$ cat src/rtl/led_pwm_sequencer.sv
// LED pattern sequencer: accepts one request, then shows the pattern PWM-gated
// at the requested duty for dwell PWM periods before returning to idle.
//
// state | meaning
// ------+------------------------------------------------------------
// IDLE  | waiting for a request, in_ready high, LEDs dark
// SHOW  | displaying captured pattern, pwm/period counters running
module led_pwm_sequencer #(
   parameter int W_LED   = 4,
   parameter int PWM_W   = 8,
   parameter int DWELL_W = 16
) (
   input  logic               clock,
   input  logic               reset,
   input  logic               in_valid,
   output logic               in_ready,
   input  logic [W_LED-1:0]   in_pattern,
   input  logic [PWM_W-1:0]   in_duty,
   input  logic [DWELL_W-1:0] in_dwell,
   output logic [W_LED-1:0]   led,
   output logic               busy,
   output logic               done
);

   typedef enum logic {IDLE = 1'b0, SHOW = 1'b1} state_t;

   localparam logic [PWM_W-1:0]   PWM_MAX   = '1;
   localparam logic [DWELL_W-1:0] DWELL_ONE = DWELL_W'(1);

   state_t             state;
   state_t             state_nxt;
   logic [PWM_W-1:0]   pwm_cnt;
   logic [DWELL_W-1:0] period_cnt;
   logic [W_LED-1:0]   pattern_q;
   logic [PWM_W-1:0]   duty_q;
   logic [DWELL_W-1:0] dwell_q;
   logic [DWELL_W-1:0] dwell_eff;
   logic               accept;
   logic               last_cycle;

   // A zero dwell still shows one full period.
   assign dwell_eff  = (dwell_q == '0) ? DWELL_ONE : dwell_q;
   assign accept     = (state == IDLE) && in_valid;
   assign last_cycle = (state == SHOW) && (pwm_cnt == PWM_MAX)
                       && (period_cnt == dwell_eff - DWELL_ONE);

   always_ff @(posedge clock) begin
      if (reset) begin
         state <= IDLE;
      end else begin
         state <= state_nxt;
      end
   end

   always_comb begin
      state_nxt = state;
      case (state)
         IDLE: if (in_valid) state_nxt = SHOW;
         SHOW: if (last_cycle) state_nxt = IDLE;
         default: state_nxt = IDLE;
      endcase
   end

   always_comb begin
      in_ready = (state == IDLE);
      busy     = (state == SHOW);
      led      = '0;
      if ((state == SHOW) && (pwm_cnt < duty_q)) begin
         led = pattern_q;
      end
   end

   always_ff @(posedge clock) begin
      if (reset) begin
         pwm_cnt    <= '0;
         period_cnt <= '0;
         pattern_q  <= '0;
         duty_q     <= '0;
         dwell_q    <= '0;
         done       <= 1'b0;
      end else begin
         done <= last_cycle;
         if (accept) begin
            pattern_q  <= in_pattern;
            duty_q     <= in_duty;
            dwell_q    <= in_dwell;
            pwm_cnt    <= '0;
            period_cnt <= '0;
         end else if (state == SHOW) begin
            pwm_cnt <= pwm_cnt + PWM_W'(1);
            // Clearing on the final cycle keeps period_cnt bounded below dwell.
            if (last_cycle) begin
               period_cnt <= '0;
            end else if (pwm_cnt == PWM_MAX) begin
               period_cnt <= period_cnt + DWELL_ONE;
            end
         end
      end
   end

endmodule

$ cat config.mk
export PLATFORM = asap7
export DESIGN_NAME = led_pwm_sequencer
export DESIGN_NICKNAME = d
export VERILOG_FILES = /design/src/rtl/led_pwm_sequencer.sv
export SDC_FILE = /design/constraint.sdc
export NUM_CORES = 1
export LEC_CHECK = 0
export BUFFER_PORTS_ARGS = -buffer_cell BUFx2_ASAP7_75t_R
export CORE_MARGIN = 2
export CORE_UTILIZATION = 58
export CORNER = BC
export DETAILED_ROUTE_END_ITERATION = 7
export MAX_ROUTING_LAYER = M5
export PLACE_DENSITY = 0.83
export SLEW_MARGIN = 40
export SYNTH_ARGS = -nofsm -noshare
export SYNTH_HDL_FRONTEND = slang
export SYNTH_SLANG_ARGS = --single-unit
export TNS_END_PERCENT = 50
$ cat constraint.sdc
# times in ps, capacitances in fF
create_clock -name clock -period 350 [get_ports clock]
set_input_delay 52.5 -clock clock [delete_from_list [all_inputs] [get_ports clock]]
set_output_delay 52.5 -clock clock [all_outputs]
set_load 1 [all_outputs]
==> flow_summary.yaml, run 1 <==
run_status:
  outcome: "completed"
synthesis:
  async_flop_share_pct: 0
  synthTopCellsByArea: "DFFHQNx1 (38%), OA211x2 (9.1%), NAND2x1 (8.9%)"
  synth_warnings: 1
  avgSynthCellArea_um2: 0.139
  postSynthCellCount: 295
  yosysTopAreaCell: "DFFHQNx1"
  synth_top_area_share_pct: 38.4
  ys_seq_area_share_pct: 38.4
  ys_ff_latch: 54
  yosysMostFrequentCell: "DFFHQNx1"
  synth.net_count: 326
  synthTopCellsByCount: "DFFHQNx1 (54), NAND2x1 (42), OA211x2 (32), XNOR2x2 (22), AND3x1 (19)"
  syn_area_um2: 41.1
  synth_ff_type: "DFFHQNx1"
  ys_types: 30
worst_setup_path:
  critPathLaunchType: "flip-flop"
  crit_chain: "OR5x1, OR5x1, OR3x2, OR5x1, OR4x1, XOR2x2, AND3x2"
  crit_buf_inv: 0
  path_max_fanout: 7
  critical_path_class: "flip-flop to flip-flop"
  cpMostUsedCell: "OR5x1"
  slowest_delay_ps: 53
  worstSetupEndpointType: "flip-flop"
  crit_arrival_ps: 358
  cp.depth: 7
  critPathRequiredTime_ps: 384
  r2r_cells: 7
  critPathSlowestCell: "DFFHQNx1"
  cp_top_family: "simple AND/OR/NAND/NOR gates"
cells_and_area:
  drive_gt1_share_pct: 39.2
  register_area_um2: 15.7
  n_antenna_cell: 0
  fillerInstances: 354
  syn_to_final_growth_pct: 9.55
  nets: 354
  multi_input_area_um2: 23.3
route:
  finalWirelength_um: 709
  dr.first_iter.drc_count: 127
  drtPass1Iterations: 4
  dr_wl_m4_um: 61
  wl_m3_um: 333
  wire_per_inst_um: 1.85
  drt-vias-per-instance: 7.07
  wl_m2_um: 283
  drcViolationCount: 0
  drtAntennaViolNets: 0
  vias: 2716
floorplanning:
  coreArea_um2: 67.4
  start_util_pct: 61.0
  num_rows: 30
  die_w_um: 12.4
  io_pins: 38
  die-area_um2: 154
  die_h_um: 12.4
power_and_ir_drop:
  p_int_w: 0.000328
  leakagePower_nw: 27.1
  switching_share_pct: 28.4
  switchingPower_w: 0.000130
  power.density_nw_per_um2: 10200
  combPwrFrac_pct: 20.8
  ir_drop_mv: 2.71
  seqPwrFrac_pct: 56.1
  pwr-share-clk_pct: 23.0
  power.total_w: 0.000458
worst_hold_path:
  min_path_type: "input pin to flip-flop"
  hold_depth: 2
clock_network:
  cts.repair.resized: 0
  cts_buffer_depth: 2
  cts.sinks: 54
  numCtsBuffers: 5
  hold_buffers: 0
  cts-root-buf: "BUFx2"
  cts_tree: "done"
  cts_max_level: 2
  cts_setup_buffers: 0
  cts.clk_slew.worst_paths_ps: 36
  clk_latency_ps: 44
grt:
  grt_use_total_pct: 7.33
  grt-busiest-layer: "M2"
  use_m3_pct: 10.5
  grt_overflow: 0
  grt_pass1_wl_mm: 1.15
  grt_max_degree: 58
  grt_pass1_vias: 2582
  grtUsagem4_pct: 2.49
  use_m2_pct: 12.7
sta:
  rsz0062_at_grt: "no"
  setup-tns-final_ps: 0
  slew_headroom_pct: 57.9
  maxSlewViolCount: 0
  fmax_mhz: 3090
  period_share_pct: 92.4
  setup_viol: 0
  worst_slew_pin_slew_ps: 135
  hold_violations: 0
  finClkSkew_ps: 4.54
  fin_crit_ps: 323
placed_design:
  place_congestion: 0.581
  io_buffers: 37
  hpwlAfterDp_um: 537
job:
  maxCapViolCount: 0
==> state kept, by name, summed over array words and instances, names as in the netlist <==
signal	count
dwell_q	16
period_cnt	16
duty_q	8
pwm_cnt	8
pattern_q	4
busy	1
done	1
==> final timing paths <==
kind | endpoint | start | slack [ps]
min reg2reg | pwm_cnt[7] | pwm_cnt[7] | 50
min | done | reset | 15
max reg2reg | period_cnt[15] | pwm_cnt[2] | 27
max | period_cnt[15] | pwm_cnt[2] | 27
==> power groups by stage <==
stage / sequential, W / clock, W / combinational, W
floorplan: 0.000262 / 0 / 0.0000842
global placement: 0.000266 / 0 / 0.0000937
detailed placement: 0.000266 / 0 / 0.0000950
CTS: 0.000257 / 0.000106 / 0.0000953
global route: 0.000258 / 0.000112 / 0.0000995
finish: 0.000257 / 0.000106 / 0.0000954
==> worst reg2reg max path, stage delays in order (launching register included) <==
cell and delay, ps:
DFFHQNx1 53, OR5x1 46, OR5x1 52, OR3x2 38, OR5x1 47, OR4x1 34, XOR2x2 26, AND3x2 20
==> per-stage QoR <==
stage | instance area (um^2) | setup WS, ps | utilization, % | hold slack (ps) | cells
after floorplan | 41.1 | 43.1 | - | 45.6 | 295
after global placement | 44.4 | 33.6 | 65.8 | 48.7 | 376
after detailed placement | 44.4 | 30.1 | 65.8 | 48.5 | 376
after CTS | 45.0 | 28.2 | 66.8 | 13.8 | 384
after global routing | 45.0 | 18.1 | 66.8 | 12.8 | 384
final | 45.0 | 26.6 | 66.8 | 14.9 | 384
==> layout by cell type, fill, tap and decap left out, types with 9 or more instances in the layout <==
cell type / count
DFFHQNx1: 54
AND3x1: 19
OAI21x1: 9
AND4x1: 17
INVx1: 16
XNOR2x2: 22
BUFx2: 42
NAND2x1: 42
OA211x2: 32
==> logic make-up (layout without fill, tap and decap cells) <==
| family | after synthesis | in the layout | synth area share (%) |
|---|---|---|---|
| compound gates | 52 | 52 | 15.4 |
| flops | 54 | 54 | 38.4 |
| buf+inv | 34 | 63 | 4.94 |
| simple gates | 123 | 123 | 29.0 |
| xor+xnor | 29 | 29 | 11.3 |
| fa+ha+maj | 3 | 3 | 0.959 |
==> final cells by class <==
cell class | count | area share [%]
Multi-Input combinational cell | 207 | 51.8
Sequential cell | 54 | 35.0
Timing Repair Buffer | 39 | 6.39
Tap cell | 60 | 3.89
Inverter | 16 | 1.56
Clock buffer | 6 | 1.07
Clock inverter | 2 | 0.324
==> routing by layer <==
| layer | part of all wire (%) | vias up |
|---|---|---|
| M1 | - | 1110 |
| M2 | 40 | 1476 |
| M3 | 47 | 100 |
| M4 | 8.6 | 30 |
| M5 | 4.4 | 0 |
| M6 | 0 | 0 |
| M7 | 0 | - |
No activity file was read; power rests on OpenSTA's default activity.
==> run 2, diff against run 1 <==
--- a/config.mk
+++ b/config.mk
@@ -10,6 +10,8 @@
 export CORE_UTILIZATION = 58
 export CORNER = BC
 export DETAILED_ROUTE_END_ITERATION = 7
+export GPL_ROUTABILITY_DRIVEN = 0
+export GPL_TIMING_DRIVEN = 0
 export MAX_ROUTING_LAYER = M5
 export PLACE_DENSITY = 0.83
 export SLEW_MARGIN = 40
==> run 2 against run 1 <==
  * Clock skew up 0.29 ps
  * Clock power down 9%
  * Clock-buffer cell count unchanged
  * Global-route usage up 0.32 points
==> flow_summary.yaml, run 2 (synthesis results as in run 1) <==
route:
  drtPass1Iterations: 3
  wire_per_inst_um: 1.87
  vias: 2830
  dr.first_iter.drc_count: 101
  drtAntennaViolNets: 0
  drcViolationCount: 0
  finalWirelength_um: 743
  drt-vias-per-instance: 7.11
cells_and_area:
  final_cell_mix: "BUFx2 (59), DFFHQNx1 (54), NAND2x1 (42)"
  syn_to_final_growth_pct: 12.0
  nets: 370
  drive_gt1_share_pct: 41.7
  top_regs: "dwell_q: 16 flops, period_cnt: 16 flops"
  n_antenna_cell: 0
  final_common_cell: "BUFx2"
  fin_cells: 398
clock_network:
  cts-root-buf: "BUFx2"
  cts_max_level: 2
  cts.sinks: 54
  hold_buffers: 0
  cts_tree: "done"
  cts_buffer_depth: 2
  cts_setup_buffers: 0
  numCtsBuffers: 5
  clk_latency_ps: 43
  cts.clk_slew.worst_paths_ps: 33
  cts.repair.resized: 0
grt:
  grt_overflow: 0
  grt_pass1_wl_mm: 1.18
  grt_max_degree: 15
  grt_pass1_vias: 2563
  grt_use_total_pct: 7.66
floorplanning:
  die_w_um: 12.4
  start_util_pct: 61.0
  io_pins: 38
  coreArea_um2: 67.4
  die-area_um2: 154
  num_rows: 30
  die_h_um: 12.4
worst_setup_path:
  crit_arrival_ps: 356
  critical_path_class: "flip-flop to flip-flop"
  path_max_fanout: 7
  critPathLaunchType: "flip-flop"
  worstSetupEndpointType: "flip-flop"
  critPathRequiredTime_ps: 386
placed_design:
  hpwlAfterDp_um: 580
  io_buffers: 37
  dp_cells: 392
sta:
  setup-tns-final_ps: 0
  setup_viol: 0
  fmax_mhz: 3120
  rsz0062_at_grt: "no"
  worst_slew_pin_slew_ps: 44.2
  fin_crit_ps: 320
  hold_violations: 0
  finClkSkew_ps: 4.83
  slew_headroom_pct: 86.2
  period_share_pct: 91.5
  maxSlewViolCount: 0
job:
  maxCapViolCount: 0
power_and_ir_drop:
  ir_drop_mv: 2.32
  leakagePower_nw: 28.0
  power.density_nw_per_um2: 9820
worst_hold_path:
  min_path_type: "input pin to flip-flop"
run_status:
  outcome: "completed"
## run 2: changes by cell type in the layout (fill, tap and decap cells not counted)
cell / before / now
BUFx2: 42 / 59
INVx3: 2 / 0
BUFx3: 2 / 1
## run 2: final timing paths
check,startpoint,to,slack (ps),cells after the start
max,pwm_cnt[2],period_cnt[15],30,8
min,reset,done,16,2
max reg2reg,pwm_cnt[2],period_cnt[15],30,8
min reg2reg,pwm_cnt[7],pwm_cnt[7],50,2
## run 2: critical path, cell delays in order (launching register included)
cell and delay [ps]:
DFFHQNx1 52, OR5x1 47, OR5x1 35, BUFx3 19, OR3x2 32, OR5x1 47, OR4x1 34, XOR2x2 26
AND3x2 20
## run 2: through the flow
stage / total power [W] / area (um^2) / setup slack (ps) / util, % / hold slack (ps)
2_1_floorplan: 0.000346 / 41.1 / 43.1 / - / 45.6
3_3_place_gp: 0.000362 / 45.5 / 30.5 / 67.6 / 48.2
3_5_place_dp: 0.000364 / 45.5 / 30.2 / 67.6 / 48.4
4_1_cts: 0.000451 / 46.0 / 31.0 / 68.3 / 15.8
5_1_grt: 0.000462 / 46.0 / 21.5 / 68.3 / 15.1
6_report: 0.000451 / 46.0 / 29.6 / 68.3 / 16.1
## run 2: final cells by class
type / count / area, um^2
Clock buffer: 6 / 0.481
Inverter: 16 / 0.700
Timing Repair Buffer: 37 / 2.70
Sequential cell: 54 / 15.7
Multi-Input combinational cell: 207 / 23.3
Fill cell: 354 / 21.4
Buffer: 18 / 1.33
Tap cell: 60 / 1.75
## run 2: metal layers
metal / wire [um] / track usage [%] / vias up
M3: 331 / 10.4 / 148
M5: 37 / 2.15 / 0
M4: 73 / 2.59 / 28
M6: 0 / - / 0
M7: 0 / - / -
M1: - / - / 1140
M2: 299 / 13.7 / 1514
## run 2: power by group
| group | internal [W] | switching [W] |
|---|---|---|
| Clock | 0.0000265 | 0.0000696 |
| Combinational | 0.0000554 | 0.0000450 |
| Sequential | 0.000244 | 0.0000112 |
| Total | 0.000326 | 0.000126 |
==> run 3, diff against run 2 <==
--- a/config.mk
+++ b/config.mk
@@ -5,9 +5,11 @@
 export SDC_FILE = /design/constraint.sdc
 export NUM_CORES = 1
 export LEC_CHECK = 0
+export ABC_AREA = 1
 export BUFFER_PORTS_ARGS = -buffer_cell BUFx2_ASAP7_75t_R
+export CORE_ASPECT_RATIO = 1.4
 export CORE_MARGIN = 2
-export CORE_UTILIZATION = 58
+export CORE_UTILIZATION = 59
 export CORNER = BC
 export DETAILED_ROUTE_END_ITERATION = 7
 export GPL_ROUTABILITY_DRIVEN = 0
@@ -18,4 +20,4 @@
 export SYNTH_ARGS = -nofsm -noshare
 export SYNTH_HDL_FRONTEND = slang
 export SYNTH_SLANG_ARGS = --single-unit
-export TNS_END_PERCENT = 50
+export TNS_END_PERCENT = 20
==> run 3 against run 2 <==
  * Utilization is 1.1 points higher
  * Via count is 9.2% higher
  * First-iteration DRC count is 32% lower
  * Area after synthesis is 17% higher
  * Non-clock buffer count is 4 lower
  * Fmax is 1.1% higher
  * Setup slack better by 3.4 ps
==> flow_summary.yaml, run 3 <==
sta:
  hold_slack_ps: 18.4
  maxSlewViolCount: 0
  rsz0062_at_grt: "no"
  fmax_mhz: 3150
  setup_viol: 0
  setup-tns-final_ps: 0
  finClkSkew_ps: 4.62
  worst_slew_pin_slew_ps: 73.1
  hold_violations: 0
  fin_crit_ps: 317
  slew_headroom_pct: 77.2
  period_share_pct: 90.6
grt:
  grt_use_total_pct: 8.30
  grt_pass1_vias: 3141
  grt_pass1_wl_mm: 1.40
  grt_overflow: 0
  grt_max_degree: 17
synthesis:
  synthTopCellsByArea: "DFFHQNx1 (33%), OA21x2 (12%), NOR2x1 (7.7%)"
  ys_ff_latch: 54
  synth_comb_area_leader: "simple AND/OR/NAND/NOR gates"
  synth-compound-area-share_pct: 21.4
  async_flop_share_pct: 0
  ys_types: 28
  synthTopCellsByCount: "INVx1 (55), OA21x2 (55), DFFHQNx1 (54), NOR2x1 (42), NAND2x1 (36)"
  synth_xor_area_share_pct: 9.43
  postSynthCellCount: 380
  syn_area_um2: 48.0
  synth-simple-area-share_pct: 28.6
  avgSynthCellArea_um2: 0.126
  synth.net_count: 411
  synth_ff_type: "DFFHQNx1"
  ys_seq_area_share_pct: 32.8
  yosysTopAreaCell: "DFFHQNx1"
  synth_top_area_share_pct: 32.8
  synth_warnings: 1
  synth_adder_area_share_pct: 0.274
cells_and_area:
  syn_to_final_growth_pct: 12.1
  n_antenna_cell: 0
  stdcell_area_um2: 53.8
  final_cell_mix: "INVx1 (55), OA21x2 (55), DFFHQNx1 (54)"
  drive_gt1_share_pct: 38.9
  nets: 457
  top_regs: "dwell_q: 16 flops, period_cnt: 16 flops"
clock_network:
  cts.clk_slew.worst_paths_ps: 38
  numCtsBuffers: 5
  cts_tree: "done"
  clk_latency_ps: 45
  cts_max_level: 2
  cts.sinks: 54
  cts_buffer_depth: 2
  cts-root-buf: "BUFx2"
  cts.repair.resized: 0
route:
  wire_per_inst_um: 1.71
  vias: 3091
  finalWirelength_um: 862
  drt-vias-per-instance: 6.15
  drcViolationCount: 0
  drtAntennaViolNets: 0
  drtPass1Iterations: 2
  dr.first_iter.drc_count: 69
run_status:
  outcome: "completed"
power_and_ir_drop:
  leakagePower_nw: 32.7
  ir_drop_mv: 2.68
  power.density_nw_per_um2: 9790
  power.total_w: 0.000526
placed_design:
  hpwlAfterDp_um: 711
  dpl_cell_area_um2: 52.9
  io_buffers: 37
worst_setup_path:
  worstSetupEndpointType: "flip-flop"
  crit_arrival_ps: 352
  critPathLaunchType: "flip-flop"
  critical_path_class: "flip-flop to flip-flop"
  path_max_fanout: 10
  critPathRequiredTime_ps: 385
  rrSetupSlack_ps: 33
floorplanning:
  io_pins: 38
  die_h_um: 14.7
  die_w_um: 11.6
  num_rows: 38
  coreArea_um2: 77.6
  start_util_pct: 61.8
  die-area_um2: 170
worst_hold_path:
  min_path_type: "input pin to flip-flop"
job:
  maxCapViolCount: 0
## run 3: cell types whose count changed after synthesis, sizes merged, moves of 14 or more
| cell | before | now |
|---|---|---|
| AOI21 | 0 | 14 |
| XNOR2 | 22 | 7 |
| OA211 | 32 | 0 |
| OA21 | 2 | 55 |
| XOR2 | 7 | 21 |
| INV | 16 | 55 |
| NOR2 | 5 | 54 |
| AND4 | 17 | 0 |
## run 3: final cells by class
class | count | area [um^2]
repair buffers | 39 | 2.93
multi-input cells | 259 | 28.6
clock buffers | 7 | 0.554
inverters | 55 | 2.41
clock inverters | 1 | 0.117
well taps | 76 | 2.22
flip-flops and latches | 54 | 15.7
fillers | 431 | 23.8
plain buffers | 12 | 1.17
## run 3: cells by family (layout without fill, tap and decap cells)
family | count (synthesis) | count (layout)
buf+inv | 67 | 114
xor+xnor | 28 | 28
compound gates | 96 | 96
fa+ha+maj | 1 | 1
simple gates | 134 | 134
flops | 54 | 54
## run 3: worst paths after layout
path	start	endpoint	depth (start not counted)
worst max-delay path	dwell_q[1]	period_cnt[7]	15
worst min-delay path	in_duty[3]	duty_q[3]	2
worst max register to register	dwell_q[1]	period_cnt[7]	15
worst min register to register	period_cnt[2]	period_cnt[2]	2
## run 3: per-layer routing
metal	vias up	track usage, %	routed length (um)
M7	-	-	0
M1	1300	-	-
M3	113	14.9	479
M5	0	2.15	30
M4	26	2.40	61
M2	1652	11.2	290
M6	0	-	0
## run 3: worst max-delay path: stages, from the launching register on
cell and delay [ps]:
DFFHQNx1 57, NAND2x1 29, NOR2x1 13, NAND2x1 11, OAI21x1 9, BUFx6f 18
NOR2x2 15, INVx1 14, NAND2x1 13, NOR2x1 9, OAI21x1 13, NOR2x1 11
NAND3x1 20, OAI21x1 29, BUFx12f 28, NOR2x2 8
## run 3: report_power, final
group / switching (W) / internal [W]
Combinational: 0.0000835 / 0.0000747
Sequential: 0.0000120 / 0.000245
Clock: 0.0000779 / 0.0000331
## run 3: metrics by stage
| step | util (%) | setup WS [ps] | cells |
|---|---|---|---|
| after floorplan | - | 41.4 | 380 |
| after global placement | 68.2 | 18.5 | 493 |
| after detailed placement | 68.2 | 13.8 | 493 |
| after CTS | 69.0 | 11.9 | 501 |
| after global routing | 69.3 | 18.3 | 503 |
| final | 69.3 | 33.0 | 503 |
## run 3: what timing repair did
action,CTS,global route
setup endpoints to repair,0,10
setup buffers,0,2
hold buffers,0,0
